$ cat src/rtl/trade_order_gen_pkg.sv
// Shared types and constants for the trade order generator.
package trade_pkg;

    typedef enum logic [1:0] {
        IDLE,
        SEND,
        COOLDOWN
    } order_state_t;

    localparam logic SIDE_BUY  = 1'b1;
    localparam logic SIDE_SELL = 1'b0;
    localparam int   POS_W     = 9;

    // Order size is the nominal quantity, trimmed to whatever headroom is left.
    function automatic logic [7:0] clip_qty(input logic signed [9:0] headroom,
                                            input logic [7:0]        qty);
        logic signed [9:0] qty_ext;
        qty_ext = $signed({2'b00, qty});
        return (headroom < qty_ext) ? headroom[7:0] : qty;
    endfunction

endpackage

$ cat src/rtl/trade_order_gen_if.sv
// Order port bundle between the generator (master) and the downstream consumer (slave).
interface trade_order_gen_if;
    // An order transfers at a posedge where order_valid && order_ready. Once valid
    // rises, side/qty/price are frozen and valid stays high until that transfer;
    // ready may be high at any time and never gates the rise of valid.
    logic       order_valid;
    logic       order_ready;
    logic       order_side;
    logic [7:0] order_qty;
    logic [7:0] order_price;

    modport master (
        output order_valid,
        output order_side,
        output order_qty,
        output order_price,
        input  order_ready
    );

    modport slave (
        input  order_valid,
        input  order_side,
        input  order_qty,
        input  order_price,
        output order_ready
    );
endinterface

$ cat src/rtl/trade_order_gen_cooldown_ctr.sv
// Load/decrement counter timing the post-order cooldown; done marks the last cycle.
module trade_cooldown_ctr (
    input  logic       clk,
    input  logic       rst_n,
    input  logic       load_i,
    input  logic [3:0] load_val_i,
    output logic       done_o
);
    logic [3:0] cnt_q, cnt_d;

    always_comb begin
        cnt_d = cnt_q;
        if (load_i) begin
            cnt_d = load_val_i;
        end else if (cnt_q != 4'd0) begin
            cnt_d = cnt_q - 4'd1;
        end
    end

    always_ff @(posedge clk) begin
        if (!rst_n) begin
            cnt_q <= 4'd0;
        end else begin
            cnt_q <= cnt_d;
        end
    end

    assign done_o = (cnt_q <= 4'd1);
endmodule

$ cat src/rtl/trade_order_gen.sv
// Position-limited order generator with valid/ready order port and post-order cooldown.
// Macro TRADE_DROP_CNT_EN adds a saturating drop_count output.
module trade_order_gen
    import trade_pkg::*;
#(
    parameter logic [7:0] QTY      = 8'd10,
    parameter logic [7:0] MAX_POS  = 8'd50,
    parameter logic [3:0] COOLDOWN = 4'd8
) (
    input  logic                    clk,
    input  logic                    rst_n,
    input  logic                    buy_signal,
    input  logic                    sell_signal,
    input  logic [7:0]              price,
    trade_order_gen_if.master       ord,
    output logic signed [POS_W-1:0] position,
    output logic                    busy,
`ifdef TRADE_DROP_CNT_EN
    output logic [15:0]             drop_count,
`endif
    output order_state_t            dbg_state_o
);
    localparam logic signed [9:0] MAX_EXT = $signed({2'b00, MAX_POS});

    order_state_t            state_q, state_d;
    logic                    side_q, side_d;
    logic [7:0]              qty_q, qty_d;
    logic [7:0]              price_q, price_d;
    logic signed [POS_W-1:0] pos_q, pos_d;
    logic signed [9:0]       pos_ext, headroom;
    logic                    cd_load, cd_done, drop;

    trade_cooldown_ctr u_cooldown (
        .clk        (clk),
        .rst_n      (rst_n),
        .load_i     (cd_load),
        .load_val_i (COOLDOWN),
        .done_o     (cd_done)
    );

    always_ff @(posedge clk) begin
        if (!rst_n) begin
            state_q <= IDLE;
            side_q  <= 1'b0;
            qty_q   <= 8'd0;
            price_q <= 8'd0;
            pos_q   <= '0;
        end else begin
            state_q <= state_d;
            side_q  <= side_d;
            qty_q   <= qty_d;
            price_q <= price_d;
            pos_q   <= pos_d;
        end
    end

    always_comb begin
        state_d  = state_q;
        side_d   = side_q;
        qty_d    = qty_q;
        price_d  = price_q;
        pos_d    = pos_q;
        cd_load  = 1'b0;
        drop     = 1'b0;
        pos_ext  = {pos_q[POS_W-1], pos_q};
        headroom = buy_signal ? (MAX_EXT - pos_ext) : (MAX_EXT + pos_ext);

        case (state_q)
            IDLE: begin
                if (buy_signal && sell_signal) begin
                    drop = 1'b1;
                end else if (buy_signal || sell_signal) begin
                    if (headroom == 10'sd0) begin
                        drop = 1'b1;
                    end else begin
                        side_d  = buy_signal ? SIDE_BUY : SIDE_SELL;
                        price_d = price;
                        qty_d   = clip_qty(headroom, QTY);
                        state_d = SEND;
                    end
                end
            end
            SEND: begin
                if (ord.order_ready) begin
                    pos_d = (side_q == SIDE_BUY) ? pos_q + $signed({1'b0, qty_q})
                                                 : pos_q - $signed({1'b0, qty_q});
                    if (COOLDOWN == 4'd0) begin
                        state_d = IDLE;
                    end else begin
                        state_d = trade_pkg::COOLDOWN;
                        cd_load = 1'b1;
                    end
                end
            end
            trade_pkg::COOLDOWN: begin
                if (cd_done) begin
                    state_d = IDLE;
                end
            end
            default: state_d = IDLE;
        endcase
    end

    assign ord.order_valid = (state_q == SEND);
    assign ord.order_side  = side_q;
    assign ord.order_qty   = qty_q;
    assign ord.order_price = price_q;
    assign position        = pos_q;
    assign busy            = (state_q != IDLE);
    assign dbg_state_o     = state_q;

`ifdef TRADE_DROP_CNT_EN
    logic [15:0] drop_cnt_q, drop_cnt_d;

    always_comb begin
        drop_cnt_d = drop_cnt_q;
        if (drop && (drop_cnt_q != 16'hFFFF)) begin
            drop_cnt_d = drop_cnt_q + 16'd1;
        end
    end

    always_ff @(posedge clk) begin
        if (!rst_n) begin
            drop_cnt_q <= 16'd0;
        end else begin
            drop_cnt_q <= drop_cnt_d;
        end
    end

    assign drop_count = drop_cnt_q;
`else
    logic drop_unused;
    assign drop_unused = drop;
`endif
endmodule

$ cat src/flat_wrapper.sv
// flat-port wrapper written by rule: the top's interface ports become plain ports
module trade_order_gen_flat import trade_pkg::*;
#(
    parameter logic [7:0] QTY      = 8'd10,
    parameter logic [7:0] MAX_POS  = 8'd50,
    parameter logic [3:0] COOLDOWN = 4'd8
)
  (clk, rst_n, buy_signal, sell_signal, price, position, busy, dbg_state_o, ord_order_valid, ord_order_side, ord_order_qty, ord_order_price, ord_order_ready);
  trade_order_gen_if ord_i ();
  input  logic clk;
  input  logic rst_n;
  input  logic buy_signal;
  input  logic sell_signal;
  input  logic [7:0] price;
  output logic signed [POS_W-1:0] position;
  output logic busy;
  output order_state_t dbg_state_o;
  output wire logic [$bits(ord_i.order_valid)-1:0] ord_order_valid;
  output wire logic [$bits(ord_i.order_side)-1:0] ord_order_side;
  output wire logic [$bits(ord_i.order_qty)-1:0] ord_order_qty;
  output wire logic [$bits(ord_i.order_price)-1:0] ord_order_price;
  input wire logic [$bits(ord_i.order_ready)-1:0] ord_order_ready;
  assign ord_order_valid = ord_i.order_valid;
  assign ord_order_side = ord_i.order_side;
  assign ord_order_qty = ord_i.order_qty;
  assign ord_order_price = ord_i.order_price;
  assign ord_i.order_ready = ord_order_ready;
  trade_order_gen #(.QTY(QTY), .MAX_POS(MAX_POS), .COOLDOWN(COOLDOWN)) u_core (.clk(clk), .rst_n(rst_n), .buy_signal(buy_signal), .sell_signal(sell_signal), .price(price), .ord(ord_i), .position(position), .busy(busy), .dbg_state_o(dbg_state_o));
endmodule
$ cat config.mk
export PLATFORM = ihp-sg13g2
export DESIGN_NAME = trade_order_gen_flat
export DESIGN_NICKNAME = d
export VERILOG_FILES = /design/src/rtl/trade_order_gen_pkg.sv /design/src/rtl/trade_order_gen_if.sv /design/src/rtl/trade_order_gen_cooldown_ctr.sv /design/src/rtl/trade_order_gen.sv /design/src/flat_wrapper.sv
export SDC_FILE = /design/constraint.sdc
export NUM_CORES = 1
export LEC_CHECK = 0
export CORE_MARGIN = 17
export CORE_UTILIZATION = 32
export DETAILED_ROUTE_END_ITERATION = 7
export DONT_BUFFER_PORTS = 1
export GPL_ROUTABILITY_DRIVEN = 0
export PLACE_DENSITY = 0.46
export SETUP_SLACK_MARGIN = 0.3
export SYNTH_ARGS = -nofsm -noshare
export SYNTH_HDL_FRONTEND = slang
export SYNTH_HIERARCHICAL = 1
export SYNTH_SLANG_ARGS = --single-unit
$ cat constraint.sdc
create_clock -name clk -period 4.7 [get_ports clk]
set_input_delay 1.41 -clock clk [delete_from_list [all_inputs] [get_ports clk]]
set_output_delay 1.41 -clock clk [all_outputs]
set_load 0.02 [all_outputs]
==> results of run 1 <==
-- logic make-up after synthesis --
group,Yosys count,share of synthesized area [%]
other cells,3,0.508
buf+inv,33,5.89
simple gates,144,30.0
mux,4,1.69
xor+xnor,23,7.79
flops,32,36.6
compound gates,73,17.5
-- synth_stat cells (all sizes together) --
library cell,count,share of area [%]
xnor2,16,5.4
nand2,35,5.9
nor2,31,5.3
and3,3,0.89
o21ai,16,3.4
a22oi,8,2.0
dfrbpq,32,37
nor2b,6,1.3
nand3,10,2.1
nor4,4,1.3
tiehi,2,0.34
nand3b,9,2.7
and2,8,1.7
mux2,4,1.7
a221oi,9,3.0
and4,1,0.34
nand2b,14,3.0
nor3,10,2.1
or3,4,1.2
nand4,3,0.76
tielo,1,0.17
or2,4,0.85
buf,19,4.1
xor2,7,2.4
inv,14,1.8
or4,2,0.68
a21o,7,2.1
a21oi,33,7.0
-- path summary, 6_finish.rpt --
kind	start	end	slack, ns	depth (start not counted)
worst max-delay path	buy_signal	u_core/ord.order_side$_SDFFE_PN0P_	1.98	11
worst max register to register	u_core/ord.order_side$_SDFFE_PN0P_	u_core/position[6]$_SDFFE_PN0P_	2.44	10
worst min-delay path	u_core/ord.order_price[6]$_SDFFE_PN0P_	u_core/ord.order_price[6]$_SDFFE_PN0P_	0.37	2
worst min register to register	u_core/ord.order_price[6]$_SDFFE_PN0P_	u_core/ord.order_price[6]$_SDFFE_PN0P_	0.37	2
-- through the flow --
stage	hold slack, ns	setup WS (ns)
after floorplan	0.342	1.91
after global placement	0.365	1.80
after detailed placement	0.369	1.75
after CTS	0.382	1.97
after global routing	0.400	1.78
final	0.372	1.98
-- layout make-up --
class	instances	area (um2)
flip-flops and latches	32	1570
tie cells	36	261
fillers	880	8420
multi-input cells	244	2440
inverters	14	76.2
repair buffers	22	160
clock buffers	9	131
-- registers in the layout (all words and copies together) (netlist names) --
signal	flops
u_core/ord.order_price	8
u_core/ord.order_qty	8
u_core/u_cooldown/cnt_q	4
u_core/ord.order_side	1
u_core/dbg_state_o	2
u_core/position	9
-- power groups by stage --
stage | Sequential (mW) | Combinational [mW] | Clock, mW
after floorplan | 0.424 | 0.109 | 0
after global placement | 0.431 | 0.124 | 0
after detailed placement | 0.431 | 0.125 | 0
after CTS | 0.427 | 0.126 | 0.148
after global routing | 0.429 | 0.140 | 0.161
final | 0.426 | 0.125 | 0.141
-- routing by layer --
layer   track usage (%)  wire length [um]
Metal2             12.8              4500
Metal3             9.46              4100
Metal4                0               124
Metal5                0                 0
-- critical path, cell delays in order --
cell,delay [ns]
inv_1,0.08
nor2_1,0.06
a21oi_1,0.08
xnor2_1,0.11
nand3_1,0.10
nor4_1,0.27
a221oi_1,0.19
buf_1,0.16
buf_1,0.16
mux2_1,0.15
nor2_1,0.05
==> flow_summary_export.csv, run 1 <==
group,metric,value,unit
yosys,ys_seq_area_share,36.6,%
critical_path,worstPathRequired,4.80,ns
sta,rsz0062_at_grt,"no",
final_layout,nNetsFinal,372,
final_layout,final_common_cell,"nand2_1",
yosys,ys_ff_latch,32,
sta,worst_pin_slew,0.498,ns
sta,skew,0.00560,ns
final_layout,final-instance-count-excl-fill,357,
power_and_ir_drop,p_sw_share,23.0,%
power_and_ir_drop,p_seq_share,61.5,%
power_and_ir_drop,p_clk_share,20.4,%
sta,period_minus_slack,2.72,ns
critical_path,crit_path_end_kind,"flip-flop",
detailed_routing,first_iter_violations,148,
floorplan,die_area,22400,um2
critical_path,crit_fanout,11,
sta,fmax,0.368,GHz
detailed_routing,route.vias.total,2173,
yosys,synth.distinct_cells,33,
sta,max-slew-margin-rel,80.1,%
critical_path,arrival,2.82,ns
global_route,antenna_found_initial,0,
final_layout,final_cell_mix,"35 x nand2_1, 33 x a21oi_1, 33 x tiehi",
power_and_ir_drop,powerDensity,149,nW/um2
final_layout,final_cell_area,4640,um2
detailed_routing,routed_via_density,6.09,
critical_path,worstSetupPathType,"in2reg",
global_route,grt_usage,5.49,%
cts,clkTransAtPathRegs,0.04,ns
floorplan,core-area,13100,um2
cts,cts_root_buf,"buf_4",
yosys,synthesis.instances,312,
placed_design,io_buffer_count,0,
critical_path,start_kind,"input pin",
final_layout,antenna_cells,0,
floorplan,initial_core_util,32.8,%
floorplan,die_w,150,um
power_and_ir_drop,total_power,0.692,mW
yosys,yosys_warnings,5,
run,maxCapViolations,0,
power_and_ir_drop,switchingPower,0.159,mW
final_layout,area_delta_synth_final,8.26,%
sta,fanout_violations,0,
yosys,synth.cell_area,4290,um2
global_route,grt_pass1_vias,2116,
floorplan,tap_cells,0,
detailed_routing,first_pass_iters,4,
sta,hold_violations,0,
detailed_routing,route.detailed.drc,0,
min_path,hp-class,"reg2reg",
placed_design,post-dp-hpwl,6740,um
detailed_routing,wl,8730,um
cts,cts.sinks,32,
sta,drv_slew,0,
sta,setup_viol,0,
power_and_ir_drop,combPwrFrac,18.1,%
cts,cts_tree,"done",
global_route,grt_max_degree,12,
status,status,"finished, final reports clean",
floorplan,rows,30,
final_layout,finish.utilization,35.5,%
global_route,grt_overflow_total,0,
power_and_ir_drop,internal_power,0.532,mW
power_and_ir_drop,power.leakage,534,nW
cts,hold_buffers,0,
detailed_routing,wl_per_cell,24.5,um
placed_design,placed_cells,348,
sta,period_share,57.8,%
cts,cts_buffers,9,
floorplan,fp.dieH,150,um
power_and_ir_drop,peakVddDrop,0.819,mV
floorplan,io-pin-count,43,
sta,tns,0,ns
final_layout,drive_gt1_share,3.08,%
cts,cts.repair.resized,0,
cts,postCtsSetupBuffers,0,
detailed_routing,ant_nets,0,
yosys,avgSynthCellArea,13.7,um2
cts,clockBufferDepth,2,
cts,insertion_delay,0.22,ns
placed_design,placed_area,4510,um2
global_route,grt_pass1_wl,13600,um
cts,htreeDepth,3,
Note: power is estimated with default switching activity, not from simulation.
==> run 2: changes to the inputs <==
==> constraint.sdc (replaced) <==
create_clock -name clk -period 2.79 [get_ports clk]
set_input_delay 0.837 -clock clk [delete_from_list [all_inputs] [get_ports clk]]
set_output_delay 0.837 -clock clk [all_outputs]
set_load 0.02 [all_outputs]
==> flow_summary_export.csv, run 2 (synthesized netlist as in run 1, its figures left out) <==
group,metric,value,unit
final_layout,largest_reg_flops,9,
sta,drv_slew,0,
detailed_routing,routed_via_density,6.07,
critical_path,cp_slowest_cell,"a221oi_1",
sta,rsz0062_at_grt,"no",
final_layout,antenna_cells,0,
min_path,hp-class,"reg2reg",
final_layout,final_common_cell,"nand2_1",
floorplan,fp.dieH,150,um
sta,fanout_violations,0,
detailed_routing,ant_nets,0,
sta,hold_violations,0,
detailed_routing,first_iter_violations,105,
global_route,antenna_found_initial,0,
critical_path,cp_num_buf_inv,1,
sta,fmax,0.456,GHz
critical_path,cp_cell_sequence,"buf_1, nor2b_1, a221oi_1, and3_1, a22oi_1, a221oi_1, nand2_1, a221oi_1, mux2_1, mux2_1",
sta,period_minus_slack,2.19,ns
cts,clockBufferDepth,2,
global_route,grt_pass1_wl,14100,um
placed_design,io_buffer_count,0,
cts,cts_root_buf,"buf_4",
power_and_ir_drop,powerDensity,249,nW/um2
cts,cts_buffers,9,
floorplan,die_area,22400,um2
cts,postCtsSetupBuffers,0,
floorplan,tap_cells,0,
critical_path,worstPathRequired,2.90,ns
floorplan,rows,30,
placed_design,post-dp-hpwl,7000,um
detailed_routing,first_pass_iters,4,
global_route,grt_max_degree,12,
cts,cts.repair.resized,0,
sta,hold-worst-slack,0.371,ns
global_route,grt_pass1_vias,2182,
detailed_routing,wl_metal3,4110,um
floorplan,die_w,150,um
final_layout,area_delta_synth_final,8.47,%
detailed_routing,wl_per_cell,24.9,um
run,maxCapViolations,0,
critical_path,crit_path_end_kind,"flip-flop",
sta,setup_viol,0,
cts,insertion_delay,0.22,ns
cts,cts_tree,"done",
sta,worst_pin_slew,0.402,ns
sta,tns,0,ns
final_layout,drive_gt1_share,3.35,%
status,status,"finished, final reports clean",
placed_design,place_ws,0.479,ns
placed_design,placed_area,4520,um2
final_layout,final_cell_mix,"35 x nand2_1, 33 x a21oi_1, 33 x tiehi",
detailed_routing,wl_metal4,98,um
sta,max-slew-margin-rel,83.9,%
global_route,grt_overflow_total,0,
critical_path,worstSetupPathType,"reg2reg",
final_layout,nNetsFinal,373,
global_route,grt_usage,5.64,%
detailed_routing,wl_metal2,4720,um
power_and_ir_drop,power.leakage,534,nW
critical_path,crit_family,"compound AO/OA/AOI/OAI gates",
critical_path,crit_path_frequent_cell,"a221oi_1",
critical_path,cpPeakStageDelay,0.38,ns
cts,cts.sinks,32,
cts,htreeDepth,3,
detailed_routing,route.detailed.drc,0,
critical_path,start_kind,"flip-flop",
cts,hold_buffers,0,
sta,postLayoutSetupSlackWorst,0.596,ns
floorplan,initial_core_util,32.8,%
cts,clkTransAtPathRegs,0.04,ns
floorplan,core-area,13100,um2
sta,period_share,78.6,%
detailed_routing,wl,8930,um
floorplan,io-pin-count,43,
power_and_ir_drop,peakVddDrop,8.29,mV
sta,skew,0.00400,ns
critical_path,arrival,2.30,ns
detailed_routing,route.vias.total,2174,
final_layout,final_cell_area,4650,um2
critical_path,crit_fanout,6,
-- run 2: changes by cell type in the layout (fill, tap and decap cells not counted), sizes merged --
| cell | delta |
|---|---|
| buf | +1 |
-- run 2: power by group --
group	internal, mW	switching, mW
sequential	0.676	0.0416
clock	0.118	0.110
combinational	0.103	0.110
-- run 2: final cells by class --
type | instances | area [um2]
Sequential cell | 32 | 1570
Fill cell | 887 | 8420
Timing Repair Buffer | 23 | 169
Clock buffer | 9 | 131
Tie cell | 36 | 261
Inverter | 14 | 76.2
Multi-Input combinational cell | 244 | 2440
-- run 2: final timing paths --
path	from	to	slack [ns]	depth (start not counted)
worst max register to register	u_core/ord.order_qty[2]$_SDFFE_PN0P_	u_core/position[6]$_SDFFE_PN0P_	0.60	10
worst max-delay path	u_core/ord.order_qty[2]$_SDFFE_PN0P_	u_core/position[6]$_SDFFE_PN0P_	0.60	10
worst min-delay path	u_core/ord.order_price[0]$_SDFFE_PN0P_	u_core/ord.order_price[0]$_SDFFE_PN0P_	0.37	2
worst min register to register	u_core/ord.order_price[0]$_SDFFE_PN0P_	u_core/ord.order_price[0]$_SDFFE_PN0P_	0.37	2
-- run 2: metrics by stage --
stage | std cells | utilization, % | total power [mW]
floorplan | 345 | - | 0.898
global placement | 349 | 34.6 | 0.938
detailed placement | 349 | 34.6 | 0.939
CTS | 358 | 35.6 | 1.17
global route | 358 | 35.6 | 1.22
finish | 358 | 35.6 | 1.16
-- run 2: per-layer routing --
layer	vias up	share of wire, %	GRT usage (%)
Metal2	988	53	13.7
Metal3	29	46	9.34
Metal1	1157	-	-
Metal4	0	1.1	0
Metal5	-	0	0
-- run 2: worst register-to-register path: stages, from the launching register on --
cell and delay (ns):
dfrbpq_1 0.26, buf_1 0.20, nor2b_1 0.06, a221oi_1 0.23, and3_1 0.17, a22oi_1 0.11, a221oi_1 0.38, nand2_1 0.13
a221oi_1 0.19, mux2_1 0.21, mux2_1 0.14
==> run 3: changes to the inputs <==
--- a/config.mk
+++ b/config.mk
@@ -10,7 +10,7 @@
 export DETAILED_ROUTE_END_ITERATION = 7
 export DONT_BUFFER_PORTS = 1
 export GPL_ROUTABILITY_DRIVEN = 0
-export PLACE_DENSITY = 0.46
+export PLACE_DENSITY = 0.48
 export SETUP_SLACK_MARGIN = 0.3
 export SYNTH_ARGS = -nofsm -noshare
 export SYNTH_HDL_FRONTEND = slang
==> constraint.sdc (replaced) <==
create_clock -name clk -period 1.99 [get_ports clk]
set_input_delay 0.597 -clock clk [delete_from_list [all_inputs] [get_ports clk]]
set_output_delay 0.597 -clock clk [all_outputs]
set_load 0.02 [all_outputs]
==> flow_summary_export.csv, run 3 (synthesized netlist as in run 1, its figures left out) <==
group,metric,value,unit
status,status,"finished, final reports clean",
cts,cts_buffers,9,
final_layout,fillCellCount,871,
detailed_routing,wl_metal4,371,um
sta,postLayoutSetupSlackWorst,0.110,ns
final_layout,area_delta_synth_final,23.2,%
floorplan,rows,30,
critical_path,reg2reg_depth,11,
sta,rsz0062_at_grt,"yes",
critical_path,crit_path_end_kind,"flip-flop",
sta,setup_viol,0,
critical_path,arrival,1.99,ns
final_layout,nNetsFinal,420,
global_route,grt_usage,6.00,%
critical_path,worstPathRequired,2.10,ns
sta,fmax,0.532,GHz
sta,max-slew-margin-rel,86.8,%
detailed_routing,first_iter_violations,181,
critical_path,r2r-start,"u_core/ord.order_qty[0]$_SDFFE_PN0P_",
final_layout,final_common_cell,"buf_1",
floorplan,fp.dieH,150,um
critical_path,start_kind,"flip-flop",
final_layout,antenna_cells,0,
cts,clockBufferDepth,2,
min_path,timing.hold.worst.start,"u_core/ord.order_qty[4]$_SDFFE_PN0P_",
final_layout,largest_reg_flops,9,
sta,worst_pin_slew,0.332,ns
detailed_routing,highest_layer,"Metal4",
critical_path,crit_fanout,6,
power_and_ir_drop,powerDensity,329,nW/um2
cts,cts_root_buf,"buf_4",
min_path,whs_path_depth,2,
cts,cts_tree,"done",
run,maxCapViolations,0,
cts,htreeDepth,3,
sta,hold_violations,0,
floorplan,initial_core_util,32.8,%
min_path,hp-class,"reg2reg",
final_layout,final-instance-count-excl-fill,412,
sta,skew,0.0102,ns
critical_path,worstSetupPathType,"reg2reg",
detailed_routing,wl,9480,um
sta,period_minus_slack,1.88,ns
floorplan,io-pin-count,43,
detailed_routing,routed_via_density,5.74,
detailed_routing,wl_metal3,4220,um
critical_path,worstReg2RegEnd,"u_core/position[8]$_SDFFE_PN0P_",
sta,tns,0,ns
placed_design,io_buffer_count,0,
floorplan,die_w,150,um
cts,clkTransAtPathRegs,0.05,ns
sta,drv_slew,0,
power_and_ir_drop,peakVddDrop,2.59,mV
floorplan,die_area,22400,um2
cts,insertion_delay,0.23,ns
detailed_routing,first_pass_iters,4,
cts,cts.sinks,32,
final_layout,final_cell_mix,"60 x buf_1, 33 x tiehi, 31 x nand2_1",
final_layout,drive_gt1_share,13.6,%
placed_design,post-dp-hpwl,7270,um
cts,hold_buffers,0,
final_layout,finish.utilization,40.4,%
critical_path,r2r_slack,0.11,ns
sta,fanout_violations,0,
detailed_routing,route.vias.total,2363,
detailed_routing,route.detailed.drc,0,
global_route,grt_overflow_total,0,
floorplan,core-area,13100,um2
detailed_routing,wl_per_cell,23.0,um
sta,hold-worst-slack,0.337,ns
detailed_routing,ant_nets,0,
final_layout,seq_area,1580,um2
global_route,grt_max_degree,12,
global_route,grt_pass1_vias,2366,
power_and_ir_drop,power.leakage,501,nW
placed_design,place_ws,0.0143,ns
final_layout,multi_input_comb_area,2550,um2
sta,period_share,94.5,%
detailed_routing,wl_metal2,4890,um
floorplan,tap_cells,0,
critical_path,startpoint,"u_core/ord.order_qty[0]$_SDFFE_PN0P_",
placed_design,placed_cells,370,
min_path,whs_endpoint,"u_core/ord.order_qty[4]$_SDFFE_PN0P_",
global_route,antenna_found_initial,0,
global_route,grt_pass1_wl,15100,um
[run 3: cell types whose count changed in the layout (fill, tap and decap cells not counted), sizes merged]
cell  before  now
buf       32   86
[run 3: metrics by stage]
| stage | area, um2 | total power, mW |
|---|---|---|
| after floorplan | 4660 | 1.28 |
| after global placement | 4740 | 1.33 |
| after detailed placement | 4740 | 1.33 |
| after CTS | 5120 | 1.73 |
| after global routing | 5280 | 1.83 |
| final | 5280 | 1.74 |
[run 3: what timing repair did]
item,4_1_cts,5_1_grt
setup endpoints to repair,21,21
pin swaps,16,20
setup buffers,19,7
gates resized for setup,14,22
[run 3: area by class of cell]
| type | count | area share [%] |
|---|---|---|
| Inverter | 14 | 1.68 |
| Tie cell | 36 | 4.95 |
| Timing Repair Buffer | 70 | 11.7 |
| Clock buffer | 16 | 3.44 |
| Sequential cell | 32 | 30.0 |
| Multi-Input combinational cell | 244 | 48.3 |
[run 3: layer usage]
layer / vias up / GRT usage [%]
Metal5: - / 0
Metal3: 61 / 9.73
Metal2: 1039 / 14.7
Metal1: 1263 / -
Metal4: 0 / 0.103
[run 3: worst max path at each step]
stage / cells after the start / endpoint
2_1_floorplan: 10 / u_core/position[6]$_SDFFE_PN0P_
3_3_place_gp: 10 / u_core/position[8]$_SDFFE_PN0P_
3_5_place_dp: 10 / u_core/position[8]$_SDFFE_PN0P_
4_1_cts: 10 / u_core/position[8]$_SDFFE_PN0P_
5_1_grt: 11 / u_core/position[8]$_SDFFE_PN0P_
6_report: 11 / u_core/position[8]$_SDFFE_PN0P_
[run 3: power breakdown]
group / internal (mW) / switching (mW)
Sequential: 0.949 / 0.0522
Combinational: 0.185 / 0.177
Clock: 0.205 / 0.169
Total: 1.34 / 0.398
[run 3: critical path: stages, from the launching register on]
cell	delay, ns
dfrbpq_2	0.20
or3_1	0.15
a221oi_1	0.14
buf_2	0.12
and3_1	0.11
a22oi_1	0.10
a221oi_1	0.31
buf_2	0.18
nand2_2	0.05
a221oi_1	0.18
a21oi_2	0.10
mux2_1	0.14
